The PDK used here is ASAP7 with modified .lib files: the timing, capacitance and power values were changed, while the .lef, .gds and wire RC files are unchanged. All results below are for the modified .lib, and differ from what the original PDK gives.

===== src/rtl/sound_request_arbiter.sv =====
// Round-robin arbiter for sound-trigger requests feeding a small ID FIFO
// that the CPU reads and pops over an 8-bit Avalon-MM slave.
//
// Ports:
//   clk, reset_n       clock, async active-low reset
//   req, req_id        per-requester level request and packed sound IDs
//   req_grant          one-cycle one-hot grant pulse
//   address, chipselect, write_n, writedata, readdata
//                      Avalon-MM slave (1-cycle registered read)
//   sound_id_out       registered FIFO head ID (0 when empty)
//   sound_valid        registered FIFO non-empty flag
//   irq                irq_en & sound_valid
module sound_request_arbiter #(
    parameter int NUM_REQ    = 4,
    parameter int ID_W       = 4,
    parameter int FIFO_DEPTH = 4
) (
    input  logic                    clk,
    input  logic                    reset_n,
    input  logic [NUM_REQ-1:0]      req,
    input  logic [NUM_REQ*ID_W-1:0] req_id,
    output logic [NUM_REQ-1:0]      req_grant,
    input  logic [1:0]              address,
    input  logic                    chipselect,
    input  logic                    write_n,
    input  logic [7:0]              writedata,
    output logic [7:0]              readdata,
    output logic [ID_W-1:0]         sound_id_out,
    output logic                    sound_valid,
    output logic                    irq
);

    localparam int RW = $clog2(NUM_REQ);
    localparam int IW = RW + 1;
    localparam int PW = $clog2(FIFO_DEPTH);
    localparam int CW = PW + 1;
    localparam logic [CW-1:0] DEPTH_C = CW'(FIFO_DEPTH);
    localparam logic [IW-1:0] NREQ_C  = IW'(NUM_REQ);

    logic [NUM_REQ-1:0] grant_q, grant_d;
    logic [RW-1:0]      rr_q, rr_d;
    logic [ID_W-1:0]    mem_q [FIFO_DEPTH];
    logic [PW-1:0]      head_q, head_d;
    logic [PW-1:0]      tail_q, tail_d;
    logic [CW-1:0]      count_q, count_d;
    logic [ID_W-1:0]    id_q, id_d;
    logic               valid_q, valid_d;
    logic               irq_en_q, irq_en_d;
    logic [7:0]         rdata_q, rdata_d;

    logic               wr;
    logic               pop;
    logic               flush;
    logic               enq;
    logic               found;
    logic               grant_ok;
    logic [NUM_REQ-1:0] elig;
    logic [RW-1:0]      win;
    logic [ID_W-1:0]    win_id;
    logic [IW-1:0]      idx;

    always_comb begin
        wr    = chipselect & ~write_n;
        pop   = wr && (address == 2'd2) && (count_q != '0);
        flush = wr && (address == 2'd3) && writedata[0];

        // A requester still seeing its grant pulse is masked so the
        // cycle in which it drops req cannot win a second time.
        elig  = req & ~grant_q;

        found = 1'b0;
        win   = '0;
        idx   = '0;
        for (int k = 0; k < NUM_REQ; k++) begin
            idx = {1'b0, rr_q} + IW'(k);
            if (idx >= NREQ_C) begin
                idx = idx - NREQ_C;
            end
            if (!found && elig[idx[RW-1:0]]) begin
                found = 1'b1;
                win   = idx[RW-1:0];
            end
        end

        grant_ok = found && (count_q < DEPTH_C) && !flush;

        grant_d = '0;
        win_id  = '0;
        for (int i = 0; i < NUM_REQ; i++) begin
            if (RW'(i) == win) begin
                win_id = req_id[i*ID_W +: ID_W];
            end
            grant_d[i] = grant_ok && (RW'(i) == win);
        end

        // ID 0 means "no sound": granted, never queued.
        enq = grant_ok && (win_id != '0);

        rr_d = rr_q;
        if (grant_ok) begin
            rr_d = (win == RW'(NUM_REQ - 1)) ? '0 : win + RW'(1);
        end

        if (flush) begin
            head_d  = '0;
            tail_d  = '0;
            count_d = '0;
        end else begin
            head_d  = head_q + PW'(pop);
            tail_d  = tail_q + PW'(enq);
            count_d = count_q + CW'(enq) - CW'(pop);
        end

        // Bypass the entry being written when it becomes the head.
        if (count_d == '0) begin
            id_d = '0;
        end else if (enq && (head_d == tail_q)) begin
            id_d = win_id;
        end else begin
            id_d = mem_q[head_d];
        end
        valid_d = (count_d != '0);

        irq_en_d = irq_en_q;
        if (wr && (address == 2'd3)) begin
            irq_en_d = writedata[1];
        end

        rdata_d = '0;
        if (chipselect) begin
            unique case (address)
                2'd0: rdata_d[ID_W-1:0] = id_q;
                2'd1: begin
                    rdata_d[7:4] = 4'(count_q);
                    rdata_d[1]   = (count_q == DEPTH_C);
                    rdata_d[0]   = (count_q == '0);
                end
                2'd3: rdata_d[1] = irq_en_q;
                default: rdata_d = '0;
            endcase
        end
    end

    always_ff @(posedge clk or negedge reset_n) begin
        if (!reset_n) begin
            grant_q  <= '0;
            rr_q     <= '0;
            head_q   <= '0;
            tail_q   <= '0;
            count_q  <= '0;
            id_q     <= '0;
            valid_q  <= 1'b0;
            irq_en_q <= 1'b0;
            rdata_q  <= '0;
            for (int i = 0; i < FIFO_DEPTH; i++) begin
                mem_q[i] <= '0;
            end
        end else begin
            grant_q  <= grant_d;
            rr_q     <= rr_d;
            head_q   <= head_d;
            tail_q   <= tail_d;
            count_q  <= count_d;
            id_q     <= id_d;
            valid_q  <= valid_d;
            irq_en_q <= irq_en_d;
            rdata_q  <= rdata_d;
            if (enq) begin
                mem_q[tail_q] <= win_id;
            end
        end
    end

    assign req_grant    = grant_q;
    assign readdata     = rdata_q;
    assign sound_id_out = id_q;
    assign sound_valid  = valid_q;
    assign irq          = irq_en_q & valid_q;

endmodule


===== config.mk =====
export PLATFORM = asap7
export DESIGN_NAME = sound_request_arbiter
export DESIGN_NICKNAME = d
export VERILOG_FILES = /design/src/rtl/sound_request_arbiter.sv
export SDC_FILE = /design/constraint.sdc
export NUM_CORES = 1
export LEC_CHECK = 0
export BC_NLDM_LIB_FILES = /design/modified/asap7sc7p5t_AO_RVT_FF_nldm_211120.lib /design/modified/asap7sc7p5t_INVBUF_RVT_FF_nldm_220122.lib /design/modified/asap7sc7p5t_OA_RVT_FF_nldm_211120.lib /design/modified/asap7sc7p5t_SIMPLE_RVT_FF_nldm_211120.lib /design/modified/asap7sc7p5t_SEQ_RVT_FF_nldm_220123.lib
export BUFFER_PORTS_ARGS = -buffer_cell BUFx2_ASAP7_75t_R
export CORE_MARGIN = 2.5
export CORE_UTILIZATION = 55
export CORNER = BC
export CTS_CLUSTER_SIZE = 20
export DETAILED_ROUTE_END_ITERATION = 8
export HOLD_SLACK_MARGIN = 6.0
export PLACE_DENSITY_LB_ADDON = 0.2
export REMOVE_ABC_BUFFERS = 1
export SYNTH_ARGS = -nofsm -noshare
export SYNTH_HDL_FRONTEND = slang
export SYNTH_SLANG_ARGS = --single-unit
export TNS_END_PERCENT = 20

===== constraint.sdc =====
# times in ps, capacitances in fF
create_clock -name clk -period 910 [get_ports clk]
set_input_delay 136.5 -clock clk [delete_from_list [all_inputs] [get_ports clk]]
set_output_delay 136.5 -clock clk [all_outputs]
set_load 5 [all_outputs]

===== asap7_excerpts/config.mk =====
# Some lines of asap7/config.mk
# A value set with ?= is a default, which the design's own settings replace.
export DONT_USE_CELLS          = *x1p*_ASAP7* *xp*_ASAP7*
export DONT_USE_CELLS          += SDF* ICG*
export IO_PLACER_H             ?= M4
export IO_PLACER_V             ?= M5
export PLACE_DENSITY ?= 0.60
export MIN_ROUTING_LAYER       ?= M2
export MIN_CLK_ROUTING_LAYER   ?= M4
export MAX_ROUTING_LAYER       ?= M7

===== asap7_excerpts/tech.lef =====
# Some lines of asap7/lef/asap7_tech_1x_201209.lef
LAYER M2
  TYPE ROUTING ;
  DIRECTION HORIZONTAL ;
  WIDTH 0.018 ;
  PITCH 0.045 0.036 ;
END M2
LAYER M3
  TYPE ROUTING ;
  DIRECTION VERTICAL ;
  PITCH 0.036 ;
  WIDTH 0.018 ;
END M3
LAYER M4
  TYPE ROUTING ;
  DIRECTION HORIZONTAL ;
  PITCH 0.048 ;
  WIDTH 0.024 ;
END M4
LAYER M5
  TYPE ROUTING ;
  DIRECTION VERTICAL ;
  PITCH 0.048 ;
  WIDTH 0.024 ;
END M5
LAYER M6
  TYPE ROUTING ;
  DIRECTION HORIZONTAL ;
  PITCH 0.064 ;
  WIDTH 0.032 ;
END M6
LAYER M7
  TYPE ROUTING ;
  DIRECTION VERTICAL ;
  PITCH 0.064 ;
  WIDTH 0.032 ;
  TYPE ROUTING ;
  DIRECTION VERTICAL ;
END M7
# Some lines of asap7/lef/asap7sc7p5t_28_R_1x_220121a.lef
SITE asap7sc7p5t
  CLASS CORE ;
  SIZE 0.054 BY 0.270 ;
END asap7sc7p5t

===== asap7_excerpts/setRC.tcl =====
# Some lines of asap7/setRC.tcl
# kohm/um and fF/um, for estimates until the routed wires are extracted.
set_layer_rc -layer M2 -resistance 4.62311E-02 -capacitance 1.84542E-01
set_layer_rc -layer M3 -resistance 3.63251E-02 -capacitance 1.53955E-01
set_layer_rc -layer M4 -resistance 2.03083E-02 -capacitance 1.89434E-01
set_layer_rc -layer M5 -resistance 1.93005E-02 -capacitance 1.71593E-01
set_layer_rc -layer M6 -resistance 1.18619E-02 -capacitance 1.76146E-01
set_layer_rc -layer M7 -resistance 1.25311E-02 -capacitance 1.47030E-01
set_wire_rc -signal -resistance 3.23151E-02 -capacitance 1.73323E-01
set_wire_rc -clock -resistance 5.13971E-02 -capacitance 1.44549E-01

===== asap7_excerpts/modified/cells.lib =====
/* Modified .lib (not the original ASAP7 values) */
/* Excerpt of the modified library that the flow read. Cells: for some kinds of gate, the type with
   the most instances after synthesis of run 1. Some cells of the worst setup path after synthesis
   of run 1 are included. Some of that path's arcs have their delay table, with only the index
   points near the path's slews and loads. Where several tables fit an arc's edges, the slowest sets
   its delay; tables that set no delay on this path are left out. Further tables are examples, with
   their first few index points only. Units and nominal conditions, the same in each file, are given
   once. Other cells, attributes and tables are omitted. */
/* /design/modified/asap7sc7p5t_AO_RVT_FF_nldm_211120.lib (modified) */
library (asap7sc7p5t_AO_RVT_FF_nldm_211120) {
  delay_model : table_lookup;
  capacitive_load_unit (1,ff);
  leakage_power_unit : "1pW";
  time_unit : "1ps";
  voltage_unit : "1V";
  nom_voltage : 0.77;
  lu_table_template (delay_template_7x7_x1) {
    variable_1 : input_net_transition;
    variable_2 : total_output_net_capacitance;
  }
  cell (AO21x1_ASAP7_75t_R) {
    area : 0.08748;
    leakage_power () {
      value : 82.0151;
    }
    pin (Y) {
      direction : output;
      function : "(A1 * A2) + (B)";
    }
    pin (A1) {
      direction : input;
      capacitance : 0.496006;
    }
    pin (A2) {
      direction : input;
      capacitance : 0.507338;
    }
    pin (B) {
      direction : input;
      capacitance : 0.50757;
    }
  }
  cell (AOI211x1_ASAP7_75t_R) {
    area : 0.17496;
    pin (Y) {
      direction : output;
      function : "(!A1 * !B * !C) + (!A2 * !B * !C)";
      timing () {
        related_pin : "A2";
        timing_sense : negative_unate;
        timing_type : combinational;
        cell_fall (delay_template_7x7_x1) {
          index_1 ("5, 10, 20");
          index_2 ("2.88, 5.76");
          values ( \
            "18.4661, 28.8856", \
            "19.6865, 30.2097", \
            "22.4599, 32.8724" \
          );
        }
      }
    }
    pin (A1) {
      direction : input;
      capacitance : 0.732616;
    }
    pin (A2) {
      direction : input;
      capacitance : 0.7976;
    }
    pin (B) {
      direction : input;
      capacitance : 0.780058;
    }
    pin (C) {
      direction : input;
      capacitance : 0.847744;
    }
  }
}
/* /design/modified/asap7sc7p5t_INVBUF_RVT_FF_nldm_220122.lib (modified) */
library (asap7sc7p5t_INVBUF_RVT_FF_nldm_211120) {
  lu_table_template (delay_template_7x7_x1) {
    variable_1 : input_net_transition;
    variable_2 : total_output_net_capacitance;
  }
  cell (BUFx2_ASAP7_75t_R) {
    area : 0.0729;
    leakage_power () {
      value : 145.254;
    }
    pin (Y) {
      direction : output;
      function : "A";
    }
    pin (A) {
      direction : input;
      capacitance : 0.502027;
    }
  }
  cell (BUFx6f_ASAP7_75t_R) {
    area : 0.1458;
    pin (Y) {
      direction : output;
      function : "A";
      timing () {
        related_pin : "A";
        timing_sense : positive_unate;
        timing_type : combinational;
        cell_fall (delay_template_7x7_x1) {
          index_1 ("5, 10, 20, 40, 80");
          index_2 ("2.88, 5.76");
          values ( \
            "18.3095, 20.87", \
            "20.9832, 23.525", \
            "25.8117, 28.393", \
            "32.7419, 35.4663", \
            "42.4627, 45.4253" \
          );
        }
      }
    }
    pin (A) {
      direction : input;
      capacitance : 1.15985;
    }
  }
  cell (INVx1_ASAP7_75t_R) {
    area : 0.04374;
    leakage_power () {
      value : 34.247;
    }
    pin (Y) {
      direction : output;
      function : "!A";
      timing () {
        related_pin : "A";
        timing_sense : negative_unate;
        timing_type : combinational;
        cell_rise (delay_template_7x7_x1) {
          index_1 ("5, 10");
          index_2 ("0.72, 1.44");
          values ( \
            "6.07471, 8.38454", \
            "7.80342, 10.3514" \
          );
        }
      }
    }
    pin (A) {
      direction : input;
      capacitance : 0.772599;
    }
  }
}
/* /design/modified/asap7sc7p5t_OA_RVT_FF_nldm_211120.lib (modified) */
library (asap7sc7p5t_OA_RVT_FF_nldm_211120) {
  lu_table_template (delay_template_7x7_x1) {
    variable_1 : input_net_transition;
    variable_2 : total_output_net_capacitance;
  }
  power_lut_template (power_template_7x7_x1) {
    variable_1 : input_transition_time;
    variable_2 : total_output_net_capacitance;
  }
  cell (OA211x2_ASAP7_75t_R) {
    area : 0.11664;
    pin (Y) {
      direction : output;
      function : "(A1 * B * C) + (A2 * B * C)";
      timing () {
        related_pin : "C";
        timing_sense : positive_unate;
        timing_type : combinational;
        when : "(A1 * A2 * B)";
        cell_fall (delay_template_7x7_x1) {
          index_1 ("10, 20, 40");
          index_2 ("1.44, 2.88");
          values ( \
            "27.5238, 30.3248", \
            "30.6732, 33.4789", \
            "37.4842, 40.2918" \
          );
        }
      }
    }
    pin (A1) {
      direction : input;
      capacitance : 0.422109;
    }
    pin (A2) {
      direction : input;
      capacitance : 0.444927;
    }
    pin (B) {
      direction : input;
      capacitance : 0.340873;
    }
    pin (C) {
      direction : input;
      capacitance : 0.348864;
    }
  }
  cell (OA21x2_ASAP7_75t_R) {
    area : 0.10206;
    leakage_power () {
      value : 152.727;
    }
    pin (Y) {
      direction : output;
      function : "(A1 * B) + (A2 * B)";
      internal_power () {
        related_pin : "B";
        when : "(!A1 * A2)";
        rise_power (power_template_7x7_x1) {
          index_1 ("5, 10, 20");
          index_2 ("1.44, 2.88, 5.76");
          values ( \
            "0.223311, 0.233645, 0.245161", \
            "0.217243, 0.226891, 0.23902", \
            "0.212351, 0.219256, 0.223509" \
          );
        }
      }
    }
    pin (A1) {
      direction : input;
      capacitance : 0.482318;
    }
    pin (A2) {
      direction : input;
      capacitance : 0.505822;
    }
    pin (B) {
      direction : input;
      capacitance : 0.49633;
    }
  }
}
/* /design/modified/asap7sc7p5t_SIMPLE_RVT_FF_nldm_211120.lib (modified) */
library (asap7sc7p5t_SIMPLE_RVT_FF_nldm_250407) {
  lu_table_template (delay_template_7x7) {
    variable_1 : input_net_transition;
    variable_2 : total_output_net_capacitance;
  }
  power_lut_template (power_template_7x7) {
    variable_1 : input_transition_time;
    variable_2 : total_output_net_capacitance;
  }
  cell (AND2x2_ASAP7_75t_R) {
    area : 0.08748;
    pin (Y) {
      direction : output;
      function : "(A * B)";
      timing () {
        related_pin : "B";
        timing_sense : positive_unate;
        timing_type : combinational;
        cell_rise (delay_template_7x7) {
          index_1 ("5, 10");
          index_2 ("1.44, 2.88");
          values ( \
            "25.0305, 29.3501", \
            "27.5327, 31.8336" \
          );
        }
      }
    }
    pin (A) {
      direction : input;
      capacitance : 0.463732;
    }
    pin (B) {
      direction : input;
      capacitance : 0.473149;
    }
  }
  cell (AND3x1_ASAP7_75t_R) {
    area : 0.08748;
    cell_leakage_power : 67.0616;
    leakage_power () {
      value : 67.0616;
    }
    pin (Y) {
      direction : output;
      function : "(A * B * C)";
    }
    pin (A) {
      direction : input;
      capacitance : 0.535724;
    }
    pin (B) {
      direction : input;
      capacitance : 0.502207;
    }
    pin (C) {
      direction : input;
      capacitance : 0.529242;
    }
  }
  cell (NAND2x1_ASAP7_75t_R) {
    area : 0.08748;
    cell_leakage_power : 81.7855;
    leakage_power () {
      value : 81.7855;
    }
    pin (Y) {
      direction : output;
      function : "(!A) + (!B)";
      timing () {
        related_pin : "A";
        timing_sense : negative_unate;
        timing_type : combinational;
        cell_rise (delay_template_7x7) {
          index_1 ("5, 10, 20");
          index_2 ("0.72, 1.44, 2.88");
          values ( \
            "8.91818, 11.2208, 15.6967", \
            "10.8031, 13.1194, 17.6258", \
            "14.1384, 16.8945, 21.5786" \
          );
        }
      }
      internal_power () {
        related_pin : "B";
        rise_power (power_template_7x7) {
          index_1 ("5, 10");
          index_2 ("0.72, 1.44");
          values ( \
            "0.468776, 0.512523", \
            "0.427551, 0.465507" \
          );
        }
      }
    }
    pin (A) {
      direction : input;
      capacitance : 1.04661;
    }
    pin (B) {
      direction : input;
      capacitance : 1.04813;
    }
  }
  cell (NOR2x1_ASAP7_75t_R) {
    area : 0.08748;
    cell_leakage_power : 77.0665;
    leakage_power () {
      value : 77.0665;
    }
    pin (Y) {
      direction : output;
      function : "(!A * !B)";
      timing () {
        related_pin : "A";
        timing_sense : negative_unate;
        timing_type : combinational;
        cell_rise (delay_template_7x7) {
          index_1 ("5, 10, 20");
          index_2 ("0.72, 1.44, 2.88");
          values ( \
            "7.96274, 10.1797, 14.5158", \
            "9.39302, 11.6807, 16.0385", \
            "11.2357, 13.9633, 18.8055" \
          );
        }
      }
    }
    pin (A) {
      direction : input;
      capacitance : 0.969602;
    }
    pin (B) {
      direction : input;
      capacitance : 0.982729;
    }
  }
  cell (OR2x2_ASAP7_75t_R) {
    area : 0.08748;
    pin (Y) {
      direction : output;
      function : "(A) + (B)";
      timing () {
        related_pin : "A";
        timing_sense : positive_unate;
        timing_type : combinational;
        cell_fall (delay_template_7x7) {
          index_1 ("5, 10, 20");
          index_2 ("1.44, 2.88");
          values ( \
            "27.4233, 31.4775", \
            "29.3801, 33.431", \
            "33.0677, 37.1202" \
          );
        }
      }
    }
    pin (A) {
      direction : input;
      capacitance : 0.597084;
    }
    pin (B) {
      direction : input;
      capacitance : 0.594924;
    }
  }
  cell (OR4x1_ASAP7_75t_R) {
    area : 0.10206;
    cell_leakage_power : 86.7284;
    leakage_power () {
      value : 86.7284;
    }
    pin (Y) {
      direction : output;
      function : "(A) + (B) + (C) + (D)";
    }
    pin (A) {
      direction : input;
      capacitance : 0.683207;
    }
    pin (B) {
      direction : input;
      capacitance : 0.638191;
    }
    pin (C) {
      direction : input;
      capacitance : 0.636827;
    }
    pin (D) {
      direction : input;
      capacitance : 0.655661;
    }
  }
  cell (TIEHIx1_ASAP7_75t_R) {
    area : 0.04374;
    cell_leakage_power : 0.951331;
    leakage_power () {
      value : 0.951331;
    }
    pin (H) {
      direction : output;
      function : "1";
    }
  }
  cell (XNOR2x2_ASAP7_75t_R) {
    area : 0.16038;
    cell_leakage_power : 146.647;
    leakage_power () {
      value : 146.647;
    }
    pin (Y) {
      direction : output;
      function : "(A * B) + (!A * !B)";
      timing () {
        related_pin : "A";
        timing_sense : non_unate;
        timing_type : combinational;
        cell_rise (delay_template_7x7) {
          index_1 ("5, 10");
          index_2 ("1.44, 2.88, 5.76");
          values ( \
            "31.9324, 35.4242, 41.6932", \
            "33.7117, 37.2118, 43.4745" \
          );
        }
      }
    }
    pin (A) {
      direction : input;
      capacitance : 1.27704;
    }
    pin (B) {
      direction : input;
      capacitance : 1.19692;
    }
  }
}
/* /design/modified/asap7sc7p5t_SEQ_RVT_FF_nldm_220123.lib (modified) */
library (asap7sc7p5t_SEQ_RVT_FF_nldm_220123) {
  lu_table_template (delay_template_7x7) {
    variable_1 : input_net_transition;
    variable_2 : total_output_net_capacitance;
  }
  power_lut_template (passive_power_template_7x1) {
    variable_1 : input_transition_time;
  }
  cell (DFFASRHQNx1_ASAP7_75t_R) {
    area : 0.37908;
    leakage_power () {
      value : 215.458;
    }
    pin (QN) {
      direction : output;
      function : "IQN";
      timing () {
        related_pin : "CLK";
        timing_sense : non_unate;
        timing_type : rising_edge;
        cell_rise (delay_template_7x7) {
          index_1 ("5, 10");
          index_2 ("0.72, 1.44, 2.88");
          values ( \
            "47.2882, 51.809, 59.2709", \
            "49.2275, 53.7613, 61.2268" \
          );
        }
      }
    }
    pin (CLK) {
      direction : input;
      capacitance : 0.583656;
      internal_power () {
        when : "(!D * !RESETN * !SETN * !QN)";
        rise_power (passive_power_template_7x1) {
          index_1 ("5, 10, 20");
          values ( \
            "0.391365, 0.385702, 0.380217" \
          );
        }
      }
    }
    pin (D) {
      direction : input;
      capacitance : 0.723178;
    }
    pin (RESETN) {
      direction : input;
      capacitance : 0.931374;
    }
    pin (SETN) {
      direction : input;
      capacitance : 1.35077;
    }
    ff (IQN,IQNN) {
      clear : "!SETN";
      clocked_on : "CLK";
      next_state : "!D";
      preset : "!RESETN";
    }
  }
}

Results with the modified .lib:
# After elaboration in Yosys (flattened, before gate mapping)
# Cells that the tools add are included.
# classes
n_reduce_logical,27
shift,0
order_cmp,12
eq_ne,9
n_mux,41
bitwise,7
div,0
mul,0
add_sub_neg,12
# op_table
operator,count
4-bit two-way mux,9
2-bit two-way mux,12
16-bit bitwise mux,1
1-bit logical AND,16
"3-bit greater-or-equal comparator, second input constant",5
"2-bit by 3-bit less-than comparator with 1-bit output, second input constant",4
1-bit binary-select mux with 2-bit select,4
4-bit binary-select mux with 2-bit select,1
4-bit demux with 2-bit select,1
1-bit two-way mux,8
"2-bit by 1-bit subtractor with 2-bit output, second input constant",4
7-bit two-way mux,1
"2-bit by 2-bit adder with 3-bit output, second input constant",2
"2-bit == test, second input constant",3
3-bit logical NOT,2
3-bit two-way mux,2
2-bit NOT with 3-bit output,2
3-bit nonzero test,2
2-bit by 1-bit adder with 2-bit output,2
4-bit bitwise AND,1
"2-bit == test, first input constant",2
1-bit logical NOT,4
2-bit logical NOT,2
4-bit NOT,1
16 further kinds,17
# totals
latch_bits,0
romBits,0
mem_count,0
ff_bits,43
mem_bits_rw,0

# Depth between registers and ports, before layout
# Gate-level depths: netlist of run 1.
# depth
depth_word,26
mapped_depth,12

# Worst setup path after synthesis of run 1
# No wires, ideal clock.
# synth_timing
path_kind,input port to flip-flop
from,in req[0]
to,"reg valid_q, in the netlist sound_valid"
n_path_buf,2
cell_stages,11
setup_time_ps,8.0
arrival_time_ps,495.6
slack_ps,406.4
cell_sequence,AND2x2 AOI211x1 OA21x2 BUFx6f OA211x2 OR4x1 OR4x1 AO21x1 OR4x1 BUFx6f OR2x2
# synth_via
elab_chain_cells,24
word_cells_on_any_way,39
# synth_lines
item,line_no,source
start: declaration,20,"input logic [NUM_REQ-1:0] req,"
4-bit bitwise AND *,69,elig = req & ~grant_q;
1-bit binary-select mux with 2-bit select,79,if (!found && elig[idx[RW-1:0]]) begin
1-bit two-way mux (implied by the code),79,
1-bit two-way mux,79,
1-bit logical NOT,79,
1-bit logical AND,79,
1-bit two-way mux,79,
1-bit logical NOT,79,
[... 10 more ...],n/a,
4-bit nonzero test,97,enq = grant_ok && (win_id != '0);
1-bit logical AND *,97,
3-bit by 1-bit adder with 3-bit output *,111,count_d = count_q + CW'(enq) - CW'(pop);
3-bit by 1-bit subtractor with 3-bit output *,111,
3-bit two-way mux *,104,if (flush) begin
named net count_d[1],45,"logic [CW-1:0] count_q, count_d;"
3-bit nonzero test *,122,valid_d = (count_d != '0);
named net valid_d,47,"logic valid_q, valid_d;"
end signal: assignment,165,valid_q <= valid_d;
end: declaration,47,
# Mark *: on every way through the listed nets, which the timed path passes. The rest lies on a longest branch. The select of a mux whose other input is x is not followed.
# A chain may end at the register's enable or synchronous reset.

# Worst setup path in the final report of run 1
# layout_timing
from,reg count_q[1]
to,"reg id_q[3], in the netlist sound_id_out[3]"
# layout_via
elab_chain_cells,10
word_cells_on_any_way,20
# layout_lines
item,line_no,source
start: declaration,45,
start signal: assignment,163,count_q <= count_d;
branches (longest 9 deep; another with 3-bit less-than comparator),n/a,
4-bit two-way mux *,115,if (count_d == '0) begin
named net id_d[3],46,"logic [ID_W-1:0] id_q, id_d;"
end signal: assignment,164,id_q <= id_d;
end: declaration,46,
# Mark *: on every way through the listed nets, which the timed path passes. The select of a mux whose other input is x is not followed.

# Use of the excerpt's cells after synthesis of run 1
# synth_cells_by_type
cell_type,count,total_area_um2
DFFASRHQNx1,42,15.921
INVx1,41,1.793
NAND2x1,33,2.887
OA21x2,27,2.756
AO21x1,27,2.362
BUFx2,15,1.094
OA211x2,12,1.400
AND3x1,12,1.050
AND2x2,11,0.962
OR4x1,10,1.021
NOR2x1,8,0.700
XNOR2x2,5,0.802
BUFx6f,4,0.583
AOI211x1,1,0.175
OR2x2,1,0.087
TIEHIx1,1,0.044
types not in the excerpt (13),45,5.497
total,295,39.133

# Worst setup path after synthesis of run 1, arc by arc
# No wires, ideal clock.
# synth_launch
path_kind,input port to flip-flop
input_arrival_ps,136.5
# synth_path_arcs
cell_type,arc,edges,input_slew_ps,load_cap_fF,arc_delay_ps,t_out_ps
AND2x2,B to Y,rise to rise,0.0,2.21,24.9,161.4
AOI211x1,A2 to Y,rise to fall,19.2,4.02,26.4,187.7
OA21x2,A2 to Y,fall to fall,41.5,1.16,24.7,212.4
BUFx6f,A to Y,fall to fall,8.2,5.05,21.9,234.3
OA211x2,C to Y,fall to fall,12.1,0.68,26.7,261.0
OR4x1,A to Y,fall to fall,9.0,3.02,50.3,311.4
OR4x1,B to Y,fall to fall,35.3,4.02,67.1,378.5
AO21x1,A1 to Y,fall to fall,43.7,0.64,20.8,399.3
OR4x1,B to Y,fall to fall,7.0,1.16,42.7,442.0
BUFx6f,A to Y,fall to fall,20.1,3.25,26.2,468.2
OR2x2,A to Y,fall to fall,10.3,0.72,27.5,495.6
# synth_path_end
arrival_time_ps,495.6
t_required_ps,902.0
slack_ps,406.4

Results with the modified .lib:
==> results.cfg, run 1 <==
[cts]
cts_sinks = 42
clock_latency_ps = 66
clkTransAtPathRegs_ps = 48
cts-root-buf = BUFx2
h-tree-depth = 2
cts.hold.buffers_added = 0
numCtsBuffers = 5
postCtsSetupBuffers = 0
post_cts_resized = 0
cts_tree = done
clockBufferDepth = 2

[place]
place_congestion = 0.541
portBuffers = 44
placedCellCount = 421
post-dp-hpwl_um = 601

[global_routing]
grt_pass1_wl_um = 1270
grt_pass1_vias = 2612
grt_overflow = 0
grt_use_total = 0.0531
grt_max_degree = 43

[power]
p_leak_nw = 26.8
vdd_drop_max_v = 0.00253
power.density_nw_per_um2 = 9930

[critical_path]
path_common_cell = AND3x1
cp-end-kind = register
worst-r2r-cell-count = 9
cp.depth = 9
path_buf_inv = 0
crit_required_ps = 961
cpPeakStageDelay_ps = 89
crit_chain = AND3x1 > OR5x1 > XOR2x2 > NAND2x1 > XNOR2x2 > AND3x1 > AND2x2 > AO21x1 > OA21x2
startpoint_type = register
cpLargestDelayFamily = simple AND/OR/NAND/NOR gates
cp_max_fo = 14
worst-setup-path-type = register to register
cp_slowest_cell = OR5x1
cp.arrival_ps = 557

[route]
vias_per_cell = 6.75
drcViolationCount = 0
drtIter0Drc = 81
antenna_left = 0
vias = 2897
wl_um = 801
dr.pass1.iters = 4
routedWlPerCell_um = 1.87

[synth]
yosys_warnings = 1
synth_area_um2 = 39.1
synth_most_common_cell = DFFASRHQNx1
syn_area_per_cell_um2 = 0.133
synth_top_area_share = 0.407
synth.cells.most_frequent = DFFASRHQNx1, INVx1, NAND2x1
async_reset_ff_frac = 1.00
synth-seq-cells = 42
synthTopCellsByArea = DFFASRHQNx1, NAND2x1, OA21x2
ys_seq_area_frac = 0.407
ys_types = 29
synth-main-ff-cell = DFFASRHQNx1
synth_largest_area_cell = DFFASRHQNx1
netlist_instances = 295

[cells_and_area]
nets = 402
drive_gt1_frac = 0.304
diodes = 0
utilization = 0.666
syn2layout_area_growth_pct = 15.5
finalNonFillerCells = 429

[sta]
post-route-period-util = 0.556
hold_violations = 0
period_needed_ps = 506
slew_viol_final = 0
finalSetupTns_ps = 0
worstMarginPinSlew_ps = 251
slew_headroom = 0.215
finClkSkew_ps = 6.54
fmax_mhz = 1980
rsz0062_at_grt = false
setup_viol = 0

[flow_run]
maxCapViolations = 0

[floorplan]
start_util = 0.577
io_pins = 52
coreArea_um2 = 67.8
die_h_um = 13.4
fp-row-count = 30
dieArea_um2 = 180
die_x_um = 13.4

[outcome]
run_status = complete, no violations

[worst_hold_path]
whs_path_depth = 1
min_path_type = register to register
## cells in the final DEF, fill, tap and decap left out, types with 10 or more instances in the layout
master and instances:
BUFx2 49, DFFASRHQNx1 42, TIEHIx1 42, INVx1 41, NAND2x1 33, AO21x1 27
OA21x2 27, AND3x1 12, OAI21x1 12, OA211x2 12, AND2x2 11, OR4x1 10
## through the flow
stage	hold WS [ps]	worst slack, ps	power [mW]	instance area (µm²)
after floorplan	50.0	419	0.356	39.2
after global routing	51.6	391	0.464	45.2
after CTS	50.6	406	0.449	45.2
after global placement	50.8	360	0.390	44.2
after detailed placement	51.5	356	0.392	44.2
final	50.0	404	0.449	45.2
## sequential cells by signal, summed over array words and instances, names as in the netlist, 2 cells and up
signal        cells
rr_q              2
sound_id_out      4
mem_q            16
req_grant         4
tail_q            2
readdata          7
head_q            2
count_q           3
## worst reg2reg max path, stage delays in order (launching register included)
cell and delay [ps]:
DFFASRHQNx1 85, AND3x1 42, OR5x1 90, XOR2x2 56, NAND2x1 55, XNOR2x2 54
AND3x1 47, AND2x2 37, AO21x1 11, OA21x2 15
## where the power goes
group	leakage (nW)	total [mW]	internal [mW]	switching (mW)
Clock	1.34	0.0572	0.0326	0.0246
Sequential	5.58	0.146	0.120	0.0259
Combinational	19.9	0.245	0.133	0.112
## cell type report
class | count | area, µm²
clock buffers | 8 | 0.977
well taps | 60 | 1.75
inverters | 41 | 1.79
fillers | 436 | 22.6
flip-flops and latches | 42 | 15.9
tie cells | 43 | 1.88
repair buffers | 44 | 3.21
multi-input cells | 191 | 19.7
## final timing paths
kind / endpoint / slack, ps / start
worst max-delay path: sound_id_out[3]$_DFF_PN0_ / 404 / count_q[1]$_DFF_PN0_
worst min-delay path: readdata[3]$_DFF_PN0_ / 50 / sound_id_out[3]$_DFF_PN0_
worst max register to register: sound_id_out[3]$_DFF_PN0_ / 404 / count_q[1]$_DFF_PN0_
worst min register to register: readdata[3]$_DFF_PN0_ / 50 / sound_id_out[3]$_DFF_PN0_
max in group asynchronous: mem_q[10]$_DFFE_PN0P_ / 748 / reset_n
min in group asynchronous: readdata[5]$_DFF_PN0_ / 105 / reset_n
## routing by layer
layer,track usage,routed length (µm)
M5,0.0159,38
M4,0.0224,99
M7,0,0
M6,0,0
M3,0.102,380
M2,0.118,282
## kinds of logic (layout without fill, tap and decap cells)
logic type / Yosys count / in the layout / share of synthesized area
AOI/OAI and AO/OA: 89 / 89 / 0.248
xor gates and xnor gates: 7 / 7 / 0.0287
buffers and inverters: 60 / 93 / 0.0887
DFF: 42 / 42 / 0.407
other: 2 / 43 / 0.00224
and+or+nand+nor: 95 / 95 / 0.226
Power figures use the tool's default switching activity.
==> inputs of run 2 (changes only) <==
- ABC_AREA: unset -> 1
- clock period: 910 -> 530 ps (I/O delays scaled with it)
Results with the modified .lib:
==> results.cfg, run 2 <==
[sta]
finClkSkew_ps = 7.12
period_needed_ps = 501
hold_violations = 0
post-route-period-util = 0.945
fmax_mhz = 2000
slew_headroom = 0.253
rsz0062_at_grt = false
finalSetupTns_ps = 0
worstMarginPinSlew_ps = 239
slew_viol_final = 0
setup_viol = 0

[cts]
cts_tree = done
clock_latency_ps = 69
cts-root-buf = BUFx2
h-tree-depth = 2
cts.hold.buffers_added = 0
post_cts_resized = 0
postCtsSetupBuffers = 0
numCtsBuffers = 5
clockBufferDepth = 2
clkTransAtPathRegs_ps = 52
cts_sinks = 42

[global_routing]
grt_pass1_vias = 2901
grt_max_degree = 43
grt_pass1_wl_um = 1370
grt_overflow = 0
grt_use_total = 0.0524

[critical_path]
cpPeakStageDelay_ps = 108
path_common_cell = NAND2x1
reg2reg_to = mem_q[11]$_DFFE_PN0P_
cp.arrival_ps = 552
worst-r2r-cell-count = 17
crit_required_ps = 581
path_buf_inv = 3
worst-setup-path-type = register to register
cpLargestDelayFamily = simple AND/OR/NAND/NOR gates
crit_chain = BUFx3 > NAND2x1 > INVx1 > OAI22x1 > AOI211x1 > NAND2x1 > AOI21x1 > NAND2x1 > OAI21x1 > NOR2x1 > NAND2x1 > OAI21x1 > NOR2x2 > NAND2x1 > INVx1 > NOR2x1 > AO21x1
startpoint_type = register
timing.rr.start = rr_q[0]$_DFFE_PN0P_
cp_max_fo = 11
rrSetupSlack_ps = 29
cp-end-kind = register
cp_slowest_cell = DFFASRHQNx1

[route]
vias = 3105
antenna_left = 0
vias_per_cell = 6.10
dr.pass1.iters = 2
drtIter0Drc = 43
drcViolationCount = 0
wl_um = 811
routedWlPerCell_um = 1.59

[floorplan]
io_pins = 52
fp-row-count = 32
coreArea_um2 = 77.0
dieArea_um2 = 196
die_h_um = 14.0
start_util = 0.577
die_x_um = 14.0

[cells_and_area]
layout_common_cells = INVx1, BUFx2, NOR2x1, DFFASRHQNx1, TIEHIx1
drive_gt1_frac = 0.189
final_common_cell = INVx1
diodes = 0
syn2layout_area_growth_pct = 15.0
largest_reg_flops = 16
largest_register = mem_q
nets = 478

[worst_hold_path]
hp-start = writedata[1]
min_path_type = input port to register
whs_path_depth = 2
min_to = irq_en_q$_DFFE_PN0P_

[synth]
synth-simple-area-share = 0.250
ys_types = 27
synth_area_um2 = 44.4
synthXorXnorAreaFrac = 0.00361
synth_most_common_cell = INVx1
yosys_warnings = 1
synth_top_area_share = 0.358
synthAdderAreaFrac = 0
netlist_instances = 359
syn_area_per_cell_um2 = 0.124
async_reset_ff_frac = 1.00
synth_compound_area_frac = 0.291
synth-seq-cells = 42
synth-main-ff-cell = DFFASRHQNx1
synthTopCellsByArea = DFFASRHQNx1, AOI21x1, NOR2x1
synth_largest_area_cell = DFFASRHQNx1
synth_comb_area_leader = compound AO/OA/AOI/OAI gates
synth.cells.most_frequent = INVx1, NOR2x1, DFFASRHQNx1
ys_seq_area_frac = 0.358

[flow_run]
maxCapViolations = 0

[place]
portBuffers = 44
place_congestion = 0.558
post-dp-hpwl_um = 671

[power]
vdd_drop_max_v = 0.00435
p_leak_nw = 28.2
power.density_nw_per_um2 = 21300
p_total_mw = 1.09

[outcome]
run_status = complete, no violations
==> run 2: changes by cell type after synthesis, moves of 10 or more <==
cell	change
NOR2x1	+40
AOI21x1	+39
INVx1	+28
OA21x2	-20
BUFx2	-10
OR4x1	-10
==> run 2: worst max path at each step <==
stage,start,slack (ps),cells after the start,end
6_report,rr_q[0]$_DFFE_PN0P_,29,17,mem_q[11]$_DFFE_PN0P_
5_1_grt,rr_q[0]$_DFFE_PN0P_,10,17,mem_q[11]$_DFFE_PN0P_
4_1_cts,rr_q[0]$_DFFE_PN0P_,29,17,mem_q[11]$_DFFE_PN0P_
3_5_place_dp,rr_q[0]$_DFFE_PN0P_,44,17,mem_q[11]$_DFFE_PN0P_
3_3_place_gp,rr_q[0]$_DFFE_PN0P_,53,17,mem_q[11]$_DFFE_PN0P_
2_1_floorplan,rr_q[0]$_DFFE_PN0P_,79,16,mem_q[10]$_DFFE_PN0P_
==> run 2: report_power, final <==
group / leakage, nW / switching (mW) / internal (mW)
logic: 22.3 / 0.451 / 0.313
clock network: 0.592 / 0.0443 / 0.0233
registers: 5.33 / 0.0435 / 0.213
==> run 2: kinds of logic (layout without fill, tap and decap cells) <==
logic type | after synthesis | after routing
compound gates | 114 | 114
xor+xnor | 1 | 1
buf+inv | 82 | 127
flops | 42 | 42
other cells | 2 | 43
simple gates | 118 | 118
==> run 2: area by class of cell <==
class                   instances  area, µm²
fillers                       458       25.9
multi-input cells             233       24.2
well taps                      64       1.87
inverters                      73       3.25
clock buffers                   6      0.452
clock inverters                 2      0.160
repair buffers                 46       3.38
tie cells                      43       1.88
flip-flops and latches         42       15.9
==> run 2: metal layers <==
metal / part of all wire / wire [µm] / vias to the layer above / GRT usage
M7: 0 / 0 / - / 0
M1: - / - / 1270 / -
M5: 0.032 / 26 / 0 / 0.0136
M3: 0.48 / 388 / 145 / 0.101
M4: 0.085 / 69 / 27 / 0.0172
M6: 0 / 0 / 0 / 0
M2: 0.40 / 327 / 1663 / 0.123
==> run 2: worst register-to-register path: cells and delay by family, from the launching register on <==
kind | cells | stage delay, ps
DFF | 1 | 108
AOI/OAI and AO/OA | 6 | 119
buffers and inverters | 3 | 96
and+or+nand+nor | 8 | 161
==> run 2: per-stage QoR <==
| stage | worst slack, ps | std cells | util | hold slack, ps | area, µm² |
|---|---|---|---|---|---|
| floorplan | 79.5 | 391 | - | 54.4 | 45.2 |
| global placement | 52.8 | 501 | 0.656 | 56.3 | 50.5 |
| detailed placement | 43.5 | 501 | 0.656 | 56.0 | 50.5 |
| CTS | 28.6 | 509 | 0.664 | 19.6 | 51.1 |
| global route | 9.96 | 509 | 0.664 | 14.2 | 51.1 |
| finish | 29.1 | 509 | 0.664 | 20.4 | 51.1 |
